File: src/rtl/dff_pipe_vr.sv
// Registered delay pipeline of DEPTH stages with valid/ready flow control.
// Empty stages pull from upstream even while the output stalls, so internal bubbles collapse.
module dff_pipe_vr #(
  parameter int               WIDTH      = 8,
  parameter int               DEPTH      = 4,
  parameter logic [WIDTH-1:0] RESET_VAL  = '0,
  parameter bit               CLEAR_DATA = 1'b1
) (
  input  logic                       clk,
  input  logic                       reset,
  input  logic                       in_valid,
  output logic                       in_ready,
  input  logic [WIDTH-1:0]           in_data,
  output logic                       out_valid,
  input  logic                       out_ready,
  output logic [WIDTH-1:0]           out_data,
  input  logic                       flush,
  output logic [$clog2(DEPTH+1)-1:0] count
);

  localparam int CW = $clog2(DEPTH+1);

  // Handshake: a word moves across a port only on a rising edge where valid and ready are
  // both high; valid never waits for ready, and ready may depend combinationally on out_ready.

  logic [DEPTH-1:0] v;
  logic [WIDTH-1:0] d     [DEPTH];
  logic [DEPTH-1:0] adv;
  logic [DEPTH-1:0] src_v;
  logic [WIDTH-1:0] src_d [DEPTH];
  logic [CW-1:0]    count_c;

  // A stage may advance when it is empty or everything downstream of it advances.
  always_comb begin
    logic acc;
    acc = out_ready;
    for (int k = DEPTH - 1; k >= 0; k--) begin
      acc    = !v[k] | acc;
      adv[k] = acc;
    end
  end

  for (genvar k = 0; k < DEPTH; k++) begin : g_src
    if (k == 0) begin : g_head
      assign src_v[k] = in_valid & !flush;
      assign src_d[k] = in_data;
    end else begin : g_body
      assign src_v[k] = v[k-1];
      assign src_d[k] = d[k-1];
    end
  end

  always_ff @(posedge clk) begin
    if (reset) begin
      v <= '0;
    end else if (flush) begin
      v <= '0;
    end else begin
      for (int k = 0; k < DEPTH; k++) begin
        if (adv[k]) v[k] <= src_v[k];
      end
    end
  end

  // Data only loads alongside a valid word; a flush leaves the data registers untouched.
  always_ff @(posedge clk) begin
    if (reset) begin
      if (CLEAR_DATA) begin
        for (int k = 0; k < DEPTH; k++) d[k] <= RESET_VAL;
      end
    end else if (!flush) begin
      for (int k = 0; k < DEPTH; k++) begin
        if (adv[k] && src_v[k]) d[k] <= src_d[k];
      end
    end
  end

  always_comb begin
    count_c = '0;
    for (int k = 0; k < DEPTH; k++) count_c = count_c + CW'(v[k]);
  end

  assign in_ready  = adv[0] & !flush;
  assign out_valid = v[DEPTH-1];
  assign out_data  = d[DEPTH-1];
  assign count     = count_c;

endmodule

File: config.mk
export PLATFORM = asap7
export DESIGN_NAME = dff_pipe_vr
export DESIGN_NICKNAME = d
export VERILOG_FILES = /design/src/rtl/dff_pipe_vr.sv
export SDC_FILE = /design/constraint.sdc
export NUM_CORES = 1
export LEC_CHECK = 0
export BUFFER_PORTS_ARGS = -buffer_cell BUFx2_ASAP7_75t_R
export CAP_MARGIN = 40
export CELL_PAD_IN_SITES_DETAIL_PLACEMENT = 1
export CELL_PAD_IN_SITES_GLOBAL_PLACEMENT = 1
export CORE_MARGIN = 2.5
export CORE_UTILIZATION = 46
export CORNER = BC
export DETAILED_ROUTE_END_ITERATION = 10
export PLACE_DENSITY = 0.82
export SLEW_MARGIN = 20
export SYNTH_ARGS = -nofsm -noshare
export SYNTH_HDL_FRONTEND = slang
export SYNTH_SLANG_ARGS = --single-unit
File: constraint.sdc
# times in ps, capacitances in fF
create_clock -name clk -period 260 [get_ports clk]
set_clock_uncertainty 20 [all_clocks]
set_input_delay 39 -clock clk [delete_from_list [all_inputs] [get_ports clk]]
set_output_delay 39 -clock clk [all_outputs]
set_load 0.5 [all_outputs]
File: asap7_excerpts/config.mk
# Some lines of asap7/config.mk
# A value set with ?= is a default, which the design's own settings replace.
export DONT_USE_CELLS          = *x1p*_ASAP7* *xp*_ASAP7*
export DONT_USE_CELLS          += SDF* ICG*
export MIN_ROUTING_LAYER       ?= M2
export MIN_CLK_ROUTING_LAYER   ?= M4
export MAX_ROUTING_LAYER       ?= M7
File: asap7_excerpts/tech.lef
# Some lines of asap7/lef/asap7_tech_1x_201209.lef
LAYER M2
  TYPE ROUTING ;
  DIRECTION HORIZONTAL ;
  WIDTH 0.018 ;
  PITCH 0.045 0.036 ;
END M2
LAYER M3
  TYPE ROUTING ;
  DIRECTION VERTICAL ;
  PITCH 0.036 ;
  WIDTH 0.018 ;
END M3
LAYER M4
  TYPE ROUTING ;
  DIRECTION HORIZONTAL ;
  PITCH 0.048 ;
  WIDTH 0.024 ;
END M4
LAYER M5
  TYPE ROUTING ;
  DIRECTION VERTICAL ;
  PITCH 0.048 ;
  WIDTH 0.024 ;
END M5
LAYER M6
  TYPE ROUTING ;
  DIRECTION HORIZONTAL ;
  PITCH 0.064 ;
  WIDTH 0.032 ;
END M6
LAYER M7
  TYPE ROUTING ;
  DIRECTION VERTICAL ;
  PITCH 0.064 ;
  WIDTH 0.032 ;
  TYPE ROUTING ;
  DIRECTION VERTICAL ;
END M7
# Some lines of asap7/lef/asap7sc7p5t_28_R_1x_220121a.lef
SITE asap7sc7p5t
  CLASS CORE ;
  SIZE 0.054 BY 0.270 ;
END asap7sc7p5t
File: asap7_excerpts/setRC.tcl
# Some lines of asap7/setRC.tcl
# Resistance in kohm and capacitance in fF, per um of wire. Final timing uses extracted values instead.
set_layer_rc -layer M2 -resistance 4.62311E-02 -capacitance 1.84542E-01
set_layer_rc -layer M3 -resistance 3.63251E-02 -capacitance 1.53955E-01
set_layer_rc -layer M4 -resistance 2.03083E-02 -capacitance 1.89434E-01
set_layer_rc -layer M5 -resistance 1.93005E-02 -capacitance 1.71593E-01
set_layer_rc -layer M6 -resistance 1.18619E-02 -capacitance 1.76146E-01
set_layer_rc -layer M7 -resistance 1.25311E-02 -capacitance 1.47030E-01
set_wire_rc -signal -resistance 3.23151E-02 -capacitance 1.73323E-01
set_wire_rc -clock -resistance 5.13971E-02 -capacitance 1.44549E-01
File: asap7_excerpts/cells.lib
/* Parts of the Liberty data used for synthesis and timing (excerpt, values as in the source). It
   holds, for a selection of cell families, the type with the most total area after synthesis of the
   first run. Some cells of the worst setup path after layout of the first run are included. Delay
   tables are given for some arcs of that path. Where several tables fit an arc's edges, the slowest
   sets its delay; tables that set no delay on this path are left out. All files have the units and
   conditions of the first. Everything else is left out. */
/* asap7/lib/NLDM/asap7sc7p5t_AO_RVT_FF_nldm_211120.lib.gz */
library (asap7sc7p5t_AO_RVT_FF_nldm_211120) {
  delay_model : table_lookup;
  capacitive_load_unit (1,ff);
  leakage_power_unit : "1pW";
  time_unit : "1ps";
  voltage_unit : "1V";
  nom_temperature : 0;
  nom_voltage : 0.77;
  operating_conditions (PVT_0P77V_0C) {
    process : 1;
    temperature : 0;
    voltage : 0.77;
  }
  cell (AOI211x1_ASAP7_75t_R) {
    area : 0.17496;
    leakage_power () {
      value : 49.4074;
    }
    pin (Y) {
      direction : output;
      function : "(!A1 * !B * !C) + (!A2 * !B * !C)";
      max_capacitance : 46.08;
    }
    pin (A1) {
      direction : input;
      capacitance : 0.91577;
      rise_capacitance : 0.9071;
      fall_capacitance : 0.91577;
    }
    pin (A2) {
      direction : input;
      capacitance : 0.997;
      rise_capacitance : 0.981187;
      fall_capacitance : 0.997;
    }
    pin (B) {
      direction : input;
      capacitance : 0.975073;
      rise_capacitance : 0.958762;
      fall_capacitance : 0.975073;
    }
    pin (C) {
      direction : input;
      capacitance : 1.05968;
      rise_capacitance : 1.05968;
      fall_capacitance : 1.05803;
    }
  }
}
/* asap7/lib/NLDM/asap7sc7p5t_INVBUF_RVT_FF_nldm_220122.lib.gz */
library (asap7sc7p5t_INVBUF_RVT_FF_nldm_211120) {
  lu_table_template (delay_template_7x7_x1) {
    variable_1 : input_net_transition;
    variable_2 : total_output_net_capacitance;
  }
  cell (INVx2_ASAP7_75t_R) {
    area : 0.05832;
    pin (Y) {
      direction : output;
      function : "!A";
      max_capacitance : 92.16;
      timing () {
        related_pin : "A";
        timing_sense : negative_unate;
        timing_type : combinational;
        cell_rise (delay_template_7x7_x1) {
          index_1 ("5, 10, 20, 40, 80, 160, 320");
          index_2 ("1.44, 2.88, 5.76, 11.52, 23.04, 46.08, 92.16");
          values ( \
            "4.89116, 6.83512, 10.7036, 18.2808, 33.4802, 63.7118, 124.294", \
            "6.27745, 8.52927, 12.3304, 19.9639, 35.1223, 65.3697, 125.889", \
            "8.25895, 11.2629, 15.8389, 23.4689, 38.5453, 68.7406, 129.233", \
            "10.978, 14.9511, 21.1601, 30.3434, 45.7047, 75.9444, 136.188", \
            "14.7425, 20.1642, 28.4331, 40.8575, 59.4439, 89.9515, 150.031", \
            "20.3441, 27.3995, 38.5863, 55.3843, 80.322, 117.479, 178.268", \
            "28.7247, 38.2065, 52.6754, 75.2637, 109.333, 159.068, 234.122" \
          );
        }
      }
    }
    pin (A) {
      direction : input;
      capacitance : 1.32045;
      rise_capacitance : 1.31949;
      fall_capacitance : 1.32045;
    }
  }
}
/* asap7/lib/NLDM/asap7sc7p5t_OA_RVT_FF_nldm_211120.lib.gz */
library (asap7sc7p5t_OA_RVT_FF_nldm_211120) {
  cell (OA22x2_ASAP7_75t_R) {
    area : 0.1458;
    leakage_power () {
      value : 128.565;
    }
    pin (Y) {
      direction : output;
      function : "(A1 * B1) + (A1 * B2) + (A2 * B1) + (A2 * B2)";
      max_capacitance : 92.16;
    }
    pin (A1) {
      direction : input;
      capacitance : 0.610814;
      rise_capacitance : 0.603169;
      fall_capacitance : 0.610814;
    }
    pin (A2) {
      direction : input;
      capacitance : 0.649591;
      rise_capacitance : 0.649288;
      fall_capacitance : 0.649591;
    }
    pin (B1) {
      direction : input;
      capacitance : 0.563203;
      rise_capacitance : 0.563203;
      fall_capacitance : 0.562858;
    }
    pin (B2) {
      direction : input;
      capacitance : 0.618206;
      rise_capacitance : 0.618206;
      fall_capacitance : 0.611621;
    }
  }
}
/* asap7/lib/NLDM/asap7sc7p5t_SIMPLE_RVT_FF_nldm_211120.lib.gz */
library (asap7sc7p5t_SIMPLE_RVT_FF_nldm_250407) {
  lu_table_template (delay_template_7x7) {
    variable_1 : input_net_transition;
    variable_2 : total_output_net_capacitance;
  }
  cell (XNOR2x2_ASAP7_75t_R) {
    area : 0.16038;
    pin (Y) {
      direction : output;
      function : "(A * B) + (!A * !B)";
      max_capacitance : 92.16;
      timing () {
        related_pin : "B";
        timing_sense : negative_unate;
        timing_type : combinational;
        when : "!A";
        cell_fall (delay_template_7x7) {
          index_1 ("5, 10, 20, 40, 80, 160, 320");
          index_2 ("1.44, 2.88, 5.76, 11.52, 23.04, 46.08, 92.16");
          values ( \
            "24.56, 27.1547, 31.4057, 38.8004, 52.5193, 79.3931, 132.907", \
            "25.7601, 28.3497, 32.6001, 39.9901, 53.7281, 80.5736, 134.113", \
            "27.6704, 30.2613, 34.5213, 41.9206, 55.6373, 82.525, 136.033", \
            "30.3133, 32.8804, 37.1038, 44.4967, 58.2212, 85.0833, 138.608", \
            "34.0129, 36.5606, 40.8017, 48.1692, 61.8567, 88.7215, 142.259", \
            "38.8308, 41.4018, 45.6585, 53.0398, 66.7461, 93.5975, 147.034", \
            "44.7823, 47.3656, 51.6344, 59.0338, 72.7726, 99.6366, 153.142" \
          );
        }
      }
    }
    pin (A) {
      direction : input;
      capacitance : 1.08224;
      rise_capacitance : 1.07583;
      fall_capacitance : 1.08224;
    }
    pin (B) {
      direction : input;
      capacitance : 1.01434;
      rise_capacitance : 1.01434;
      fall_capacitance : 0.918217;
    }
  }
}
/* asap7/lib/NLDM/asap7sc7p5t_SEQ_RVT_FF_nldm_220123.lib */
library (asap7sc7p5t_SEQ_RVT_FF_nldm_220123) {
  lu_table_template (delay_template_7x7) {
    variable_1 : input_net_transition;
    variable_2 : total_output_net_capacitance;
  }
  cell (DFFHQNx1_ASAP7_75t_R) {
    area : 0.2916;
    leakage_power () {
      value : 150.698;
    }
    pin (QN) {
      direction : output;
      function : "IQN";
      max_capacitance : 46.08;
    }
    pin (CLK) {
      direction : input;
      capacitance : 0.52201;
      rise_capacitance : 0.517449;
      fall_capacitance : 0.52201;
    }
    pin (D) {
      direction : input;
      capacitance : 0.62135;
      rise_capacitance : 0.62135;
      fall_capacitance : 0.619256;
    }
    ff (IQN,IQNN) {
      clocked_on : "CLK";
      next_state : "!D";
    }
  }
  cell (DFFHQNx2_ASAP7_75t_R) {
    area : 0.30618;
    pin (QN) {
      direction : output;
      function : "IQN";
      max_capacitance : 92.16;
      timing () {
        related_pin : "CLK";
        timing_sense : non_unate;
        timing_type : rising_edge;
        cell_fall (delay_template_7x7) {
          index_1 ("5, 10, 20, 40, 80, 160, 320");
          index_2 ("1.44, 2.88, 5.76, 11.52, 23.04, 46.08, 92.16");
          values ( \
            "39.9083, 43.9944, 50.5164, 60.307, 76.102, 104.324, 158.391", \
            "41.4538, 45.5373, 52.0612, 61.8517, 77.669, 105.848, 159.919", \
            "44.188, 48.2708, 54.794, 64.5851, 80.403, 108.583, 162.654", \
            "48.1432, 52.2227, 58.7419, 68.5314, 84.3531, 112.534, 166.609", \
            "53.3144, 57.3981, 63.9267, 73.7042, 89.5405, 117.754, 171.809", \
            "59.9845, 64.0592, 70.5744, 80.354, 96.1821, 124.364, 178.501", \
            "68.22, 72.2877, 78.7983, 88.5969, 104.403, 132.608, 186.727" \
          );
        }
      }
    }
    pin (CLK) {
      direction : input;
      capacitance : 0.521959;
      rise_capacitance : 0.517415;
      fall_capacitance : 0.521959;
    }
    pin (D) {
      direction : input;
      capacitance : 0.621553;
      rise_capacitance : 0.621553;
      fall_capacitance : 0.619432;
    }
    ff (IQN,IQNN) {
      clocked_on : "CLK";
      next_state : "!D";
    }
  }
}
# == Use of the excerpt's cells after synthesis of the first run ==
# synth_cell_usage
cell_type,n,area_um2
DFFHQNx1,36,10.498
AOI211x1,17,2.974
OA22x2,16,2.333
XNOR2x2,1,0.160
INVx2,1,0.058
other types (20),93,8.471
all cells,164,24.494

# == Worst setup path after layout of the first run, arc by arc ==
# Loads are pin plus wire capacitance. Wire resistance can move a delay away from a plain table lookup.
# layout_path_start
path_type,register to output
launch_clock_arrival_ps,37.3
# layout_arcs
cell_type,pins,edge_in_out,wire_delay_in_ps,input_transition_ps,load_cap_fF,arc_delay_ps
DFFHQNx2,CLK -> QN,rise -> fall,0.0,23.1,2.13,46.7
INVx2,A -> Y,fall -> rise,0.1,18.5,3.11,11.1
FAx1,B -> SN,rise -> fall,0.2,13.9,0.81,29.6
BUFx3,A -> Y,fall -> fall,0.1,21.3,3.22,19.0
NOR2x1,B -> Y,fall -> rise,0.3,9.3,1.25,8.6
XNOR2x2,B -> Y,rise -> fall,0.1,11.8,0.62,24.6
BUFx2,A -> Y,fall -> fall,0.0,6.7,1.07,13.4
# layout_path_end
arrival_time_ps,191.4
required_time_ps,201.0
setup_slack_ps,9.6

==> flow_summary.ini, run 1 <==
[global_route]
grt.total_usage = 0.0353
gr-total-overflow = 0
grt_max_degree = 20
first_global_vias = 1439
grt_pass1_wl_um = 676

[setup_path]
worst_path_max_delay_cell = DFFHQNx2
path_cells = INVx2, FAx1, BUFx3, NOR2x1, XNOR2x2, BUFx2
worstPathMaxFanout = 3
cp_slowest_stage_delay_ps = 47
critPathArrivalTime_ps = 191
cp_num_buf_inv = 3
end_kind = primary output
critPathLaunchType = register
path_class = register to primary output
worst_ep_required_time_ps = 201
crit_family = flip-flops

[job]
max_cap_violations = 0

[placed_design]
port_buffers = 25
gp_congestion = 0.509
hpwlAfterDp_um = 341
place_ws_ps = 33.5

[floorplan]
dieArea_um2 = 151
die_w_um = 12.3
io_pins = 26
fp.dieH_um = 12.3
row_count = 26
start_util = 0.482
coreArea_um2 = 50.8

[yosys]
netlist_area_um2 = 24.5
ys_seq_elements = 36
synth-seq-area-share = 0.429
yosys_warnings = 1
synth_cells = 164
synth_area_leader_cell = DFFHQNx1
avgSynthCellArea_um2 = 0.149
ys_async_sr_fraction = 0
synth_cell_types = 25
yosysTopAreaCellShare = 0.429
ys.flop_type = DFFHQNx1
syn_nets = 178
synth.area.top_cells = DFFHQNx1 43%, AOI211x1 12%, OA22x2 9.5%

[clocking]
path_clk_slew_ps = 23
htree_num_levels = 2
cts_tree = built
root_buffer = BUFx2
cts.sinks = 36
clock_latency_ps = 37
clk_path_buf_depth = 2
cts-buffers-inserted = 5

[power]
leakage_nw = 15.4
p_sw_mw = 0.0861
vdd_drop_max_uv = 2310
p_per_area_nw_per_um2 = 13000
internal_power_mw = 0.273
swShare = 0.240
seqPwrFrac = 0.610
p_comb_frac = 0.084
p_clk_frac = 0.306

[routing]
firstDrtPassIters = 3
ant_nets = 0
vias_per_cell = 5.97
drt-initial-drc-count = 18
avgRoutedWirePerCell_um = 1.74
wirelength_um = 414
vias = 1421
drc = 0

[timing]
post-route-min-period_ps = 250
max_freq_mhz = 3990
slew_viol_final = 0
timing.hold.ws_ps = 4.74
setup_ws_ps = 9.60
setup_viol = 0
rsz0062_at_grt = no
tightest_slew_ps = 60.4
post-route-period-util = 0.963
relSlewSlack = 0.811
finalHoldViolCount = 0
fin_setup_tns_ps = 0

[layout]
antenna_cells = 0
areaGrowthSynthToFinish_pct = 12.9
finish.utilization = 0.544
fill_cells = 339
final_nets = 199
drive_gt1_frac = 0.419

[min_path]
hp-class = input pin to register

[outcome]
status = finished clean
[cells in the final DEF (no fill, tap or decap)]
cell      count
NOR3x1        1
BUFx4f        1
AOI211x1     17
DFFHQNx1     35
OR5x2         1
FAx1          1
AND4x1        1
INVx2         3
NAND3x2       1
NAND2x1       1
NOR2x2        2
INVx1        19
NOR2x1        5
AOI21x1      16
OR3x1         2
DFFHQNx2      1
OR4x1         2
AND4x2        7
XNOR2x2       1
OA22x2       16
BUFx2        33
XOR2x2        1
AND2x2        1
AND3x1        8
OA21x2        3
BUFx3         7
[final cells by class]
type / instances / area, µm² / share of cell area
multi-input combinational: 87 / 11.5 / 0.415
timing repair buffer: 33 / 2.51 / 0.0907
inverter: 22 / 1.01 / 0.0364
clock buffer: 8 / 0.627 / 0.0227
sequential: 36 / 10.5 / 0.380
tap: 52 / 1.52 / 0.0548
[power by group through the flow]
stage               combinational (mW)  sequential, mW  clock, mW
finish                          0.0301           0.219      0.110
global route                    0.0319           0.220      0.118
CTS                             0.0304           0.219      0.112
detailed placement              0.0298           0.228          0
global placement                0.0291           0.228          0
floorplan                       0.0229           0.227          0
[tightest hold or removal path, cell delays in order]
cell and delay (ps):
BUFx2 10, BUFx2 17, AOI211x1 9
[per-stage QoR]
stage | instance area, µm² | power, mW | std cells
after floorplan | 24.5 | 0.250 | 164
after global placement | 26.7 | 0.257 | 227
after detailed placement | 26.7 | 0.258 | 227
after CTS | 27.6 | 0.362 | 238
after global routing | 27.7 | 0.370 | 238
final | 27.7 | 0.359 | 238
[timing repair]
action | in CTS | in global routing
endpoints found under the hold margin | 1 | 0
hold buffers | 1 | 0
gates resized for setup | 1 | 3
pin swaps | 0 | 2
setup endpoints to repair | 3 | 3
setup buffers | 2 | 0
[worst paths after layout]
kind / startpoint / end / slack (ps) / cells past startpoint
setup reg to reg: v[1] / d[0][4] / 65 / 4
hold reg to reg: d[0][10] / d[0][18] / 15 / 1
hold / removal: flush / v[1] / 5 / 3
setup / recovery: v[3] / count[1] / 10 / 6
[cells by family after synthesis]
family	Yosys count	share of synthesized area
XOR/XNOR	2	0.0131
AND/OR/NAND/NOR	32	0.142
flip-flops	36	0.429
buffers and inverters	41	0.103
AO/OA/AOI/OAI	52	0.305
adder cells (fa/ha/maj)	1	0.00833
[state kept, by name (all words and copies together), names as in the netlist]
| register | count |
|---|---|
| v | 4 |
| d | 32 |
[cell usage after synthesis, types with 2 or more instances]
cell type / number
DFFHQNx1: 36
INVx1: 21
AOI211x1: 17
AOI21x1: 16
BUFx2: 16
OA22x2: 16
AND3x1: 8
AND4x2: 7
NOR2x1: 5
OA21x2: 3
BUFx6f: 2
NOR2x2: 2
OR3x1: 2
OR4x1: 2
[layer usage]
metal	routed length, µm	track usage	vias to the layer above
M6	0	0	0
M7	0	0	-
M5	14	0.0132	0
M2	147	0.0620	757
M4	51	0.0278	15
M3	201	0.0699	40
M1	-	-	609
(Power assumes the default switching activity.)
==> run 2, diff against run 1 <==
--- a/config.mk
+++ b/config.mk
@@ -10,10 +10,12 @@
 export CELL_PAD_IN_SITES_DETAIL_PLACEMENT = 1
 export CELL_PAD_IN_SITES_GLOBAL_PLACEMENT = 1
 export CORE_MARGIN = 2.5
-export CORE_UTILIZATION = 46
+export CORE_UTILIZATION = 30
 export CORNER = BC
 export DETAILED_ROUTE_END_ITERATION = 10
-export PLACE_DENSITY = 0.82
+export PLACE_DENSITY = 0.59
+export SETUP_SLACK_MARGIN = 30.0
+export SKIP_CTS_REPAIR_TIMING = 1
 export SLEW_MARGIN = 20
 export SYNTH_ARGS = -nofsm -noshare
 export SYNTH_HDL_FRONTEND = slang
==> run 2 against run 1 <==
  * Worst setup slack worse by 5.1 ps
  * Core utilization decreased by 17 points
  * Design area increased by 4.8%
  * Via count rose by 4.4%
  * Critical path depth unchanged
  * Power rose by 13%
  * Sequential power is essentially flat
==> flow_summary.ini, run 2 (synthesis gave the netlist of run 1 again) <==
[outcome]
status = finished clean

[timing]
relSlewSlack = 0.755
finalHoldViolCount = 0
tightest_slew_ps = 78.3
rsz0062_at_grt = yes
max_freq_mhz = 3910
setup_viol = 0
post-route-period-util = 0.983
slew_viol_final = 0
post-route-min-period_ps = 255

[global_route]
first_global_vias = 1537
grt_pass1_wl_um = 735
grt_max_degree = 33
gr-total-overflow = 0
grt.total_usage = 0.0290

[setup_path]
critPathArrivalTime_ps = 196
end_kind = primary output
path_class = register to primary output
worstPathMaxFanout = 3
r2r_slack_ps = 50
critPathLaunchType = register
worst_ep_required_time_ps = 201

[layout]
largest_reg_flops = 32
areaGrowthSynthToFinish_pct = 18.3
fill_cells = 438
mostFrequentLayoutCell = DFFHQNx1
largest_register = d
final_nets = 206
largest_registers = d (32), v (4)
drive_gt1_frac = 0.440
final_cell_mix = 35 x DFFHQNx1, 28 x BUFx2, 19 x INVx1
finish.instance_area_um2 = 29.0
finish.utilization = 0.374
antenna_cells = 0

[floorplan]
dieArea_um2 = 197
die_w_um = 14.0
coreArea_um2 = 77.4
fp.dieH_um = 14.0
io_pins = 26
row_count = 32
start_util = 0.316

[routing]
dr_wl_m3_um = 230
vias_per_cell = 5.77
wl_m2_um = 173
avgRoutedWirePerCell_um = 1.77
drc = 0
vias = 1483
wirelength_um = 455
drt-initial-drc-count = 15
ant_nets = 0
wl_m4_um = 21
firstDrtPassIters = 2

[clocking]
cts.sinks = 36
path_clk_slew_ps = 26
cts-buffers-inserted = 5
clock_latency_ps = 39
clk_path_buf_depth = 2
htree_num_levels = 2
root_buffer = BUFx2
cts_tree = built

[placed_design]
port_buffers = 25
gp_congestion = 0.507
hpwlAfterDp_um = 357
placed_area_um2 = 27.1

[power]
seqPwrFrac = 0.539
p_comb_frac = 0.076
p_per_area_nw_per_um2 = 14000
leakage_nw = 16.8
vdd_drop_max_uv = 3670
p_clk_frac = 0.385
internal_power_mw = 0.316
swShare = 0.224
p_sw_mw = 0.0912

[job]
max_cap_violations = 0

[min_path]
hp-class = input pin to register
==> run 2: cell types whose count changed in the layout (fill, tap and decap cells not counted), sizes merged <==
cell,change
BUF,+7
==> run 2: worst max-delay path, stage by stage (launching register included) <==
cell and delay (ps):
DFFHQNx2 50, INVx2 12, FAx1 31, BUFx3 19, NOR2x1 8, XNOR2x2 25
BUFx3 12
==> run 2: per-stage QoR <==
stage | std cells | worst slack (ps) | power (mW) | hold slack, ps | TNS (ps)
floorplan | 164 | 41.1 | 0.250 | 14.7 | 0
global placement | 239 | 40.6 | 0.257 | 15.9 | 0
detailed placement | 239 | 33.6 | 0.258 | 15.8 | 0
CTS | 247 | -12.8 | 0.408 | -8.73 | -27.2
global route | 257 | -6.20 | 0.418 | 2.99 | -11.6
finish | 257 | 4.53 | 0.407 | 4.19 | 0
==> run 2: final cells by class <==
type | instances | area, µm² | share of cell area
clock buffers | 8 | 0.948 | 0.0327
inverters | 22 | 1.01 | 0.0347
multi-input cells | 87 | 11.5 | 0.396
flip-flops and latches | 36 | 10.5 | 0.363
well taps | 64 | 1.87 | 0.0644
repair buffers | 40 | 3.16 | 0.109
==> run 2: routing by layer <==
metal	share of wire	track usage	vias to the layer above
M7	0	0	-
M6	0	0	0
M5	0.064	0.0148	0
M4	0.046	0.0131	20
M3	0.51	0.0569	40
M2	0.38	0.0569	800
M1	-	-	623
==> run 2: path summary, 6_finish.rpt <==
path                 start        to  cells past startpoint
setup / recovery      v[3]  count[1]                      6
hold reg to reg   d[0][22]  d[0][30]                      1
setup reg to reg      v[3]   d[0][5]                      6
hold / removal       reset      v[1]                      3
==> run 2: power groups by stage <==
stage / logic, mW / registers (mW) / clock network, mW
after floorplan: 0.0229 / 0.227 / 0
after global placement: 0.0296 / 0.228 / 0
after detailed placement: 0.0301 / 0.228 / 0
after CTS: 0.0302 / 0.219 / 0.159
after global routing: 0.0328 / 0.220 / 0.165
final: 0.0309 / 0.219 / 0.157
==> run 3, diff against run 2 <==
--- a/config.mk
+++ b/config.mk
@@ -13,7 +13,7 @@
 export CORE_UTILIZATION = 30
 export CORNER = BC
 export DETAILED_ROUTE_END_ITERATION = 10
-export PLACE_DENSITY = 0.59
+export PLACE_DENSITY_LB_ADDON = 0.1
 export SETUP_SLACK_MARGIN = 30.0
 export SKIP_CTS_REPAIR_TIMING = 1
 export SLEW_MARGIN = 20
==> run 3 against run 2 <==
  * Global-route usage decreased by 0.071 points
  * Hold slack got worse by 1.4 ps
  * Flip-flop and latch count unchanged
  * Non-clock buffer count decreased by 1
  * Largest cell class unchanged
  * Largest power group unchanged
==> flow_summary.ini, run 3 (synthesis gave the netlist of run 1 again) <==
[setup_path]
r2r-start = v[2]
path_class = register to primary output
crit_path_start = v[1]
worstPathMaxFanout = 5
critPathArrivalTime_ps = 199
end_kind = primary output
worst_ep_required_time_ps = 201
critPathLaunchType = register

[layout]
mostFrequentLayoutCell = DFFHQNx1
final_cell_mix = 35 x DFFHQNx1, 28 x BUFx2, 20 x INVx1
drive_gt1_frac = 0.429
finish.instance_area_um2 = 28.5
largest_register = d
antenna_cells = 0
final_nets = 205
areaGrowthSynthToFinish_pct = 16.5
largest_reg_flops = 32
largest_registers = d (32), v (4)

[placed_design]
placed_area_um2 = 26.9
gp_congestion = 0.514
hpwlAfterDp_um = 357
place_ws_ps = 22.8
port_buffers = 25

[power]
seqPwrFrac = 0.605
p_clk_frac = 0.310
p_sw_mw = 0.0893
vdd_drop_max_uv = 2310
swShare = 0.246
p_comb_frac = 0.085
leakage_nw = 16.4
total_power_mw = 0.363
internal_power_mw = 0.273
p_per_area_nw_per_um2 = 12700

[clocking]
htree_num_levels = 2
root_buffer = BUFx2
cts_tree = built
clock_latency_ps = 38
cts-buffers-inserted = 5
clk_path_buf_depth = 2
path_clk_slew_ps = 24
cts.sinks = 36

[outcome]
status = finished clean

[timing]
max_freq_mhz = 3880
fin_setup_tns_ps = 0
post-route-min-period_ps = 258
rsz0062_at_grt = yes
slew_viol_final = 0
finalHoldViolCount = 0
post-route-period-util = 0.992
relSlewSlack = 0.800
setup_ws_ps = 1.98
setup_viol = 0
tightest_slew_ps = 64.1
timing.hold.ws_ps = 2.79

[routing]
wirelength_um = 449
drc = 0
drt-initial-drc-count = 43
firstDrtPassIters = 3
vias_per_cell = 5.65
ant_nets = 0
avgRoutedWirePerCell_um = 1.76
vias = 1441

[floorplan]
fp.dieH_um = 14.0
dieArea_um2 = 197
start_util = 0.316
die_w_um = 14.0
row_count = 32
coreArea_um2 = 77.4
io_pins = 26

[global_route]
gr-total-overflow = 0
grt.total_usage = 0.0283
grt_pass1_wl_um = 698
first_global_vias = 1397
grt_max_degree = 25

[job]
max_cap_violations = 0

[min_path]
hp-class = input pin to register
hold_path_startpoint = reset
-- run 3: path summary, 6_finish.rpt --
kind | to | slack (ps) | cells past startpoint
worst max-delay path | count[1] | 2 | 6
worst min-delay path | d[0][0] | 3 | 2
worst max register to register | d[0][8] | 43 | 4
worst min register to register | d[0][22] | 16 | 1
-- run 3: final cells by class --
cell class	count	area [µm²]
clock buffer	7	0.598
fill	443	48.9
inverter	22	0.991
multi-input combinational	87	11.5
sequential	36	10.5
tap	64	1.87
timing repair buffer	39	3.08
-- run 3: metal layers --
metal  vias to the layer above  routed length (µm)  part of all wire  global-route usage
M1                         620                   -                 -                   -
M2                         753                 168              0.37              0.0506
M3                          52                 213              0.47              0.0540
M4                          16                  52              0.12              0.0234
M5                           0                  14             0.031              0.0113
M6                           0                   0                 0                   0
M7                           -                   0                 0                   0
-- run 3: power by group through the flow --
stage / registers (mW) / clock network (mW) / logic [mW]
CTS: 0.220 / 0.114 / 0.0295
global placement: 0.228 / 0 / 0.0290
detailed placement: 0.228 / 0 / 0.0295
finish: 0.219 / 0.112 / 0.0308
global route: 0.220 / 0.119 / 0.0326
floorplan: 0.227 / 0 / 0.0229
-- run 3: worst max-delay path, cell delays in order, from the launching register on --
cell and delay (ps):
DFFHQNx1 51, INVx2 12, FAx1 32, BUFx3 19, NOR2x1 8, XNOR2x2 24
BUFx2 13
-- run 3: metrics by stage --
step                utilization  std cells
finish                    0.368        255
global route              0.368        255
CTS                       0.355        244
detailed placement        0.347        237
global placement          0.347        237
floorplan                     -        164
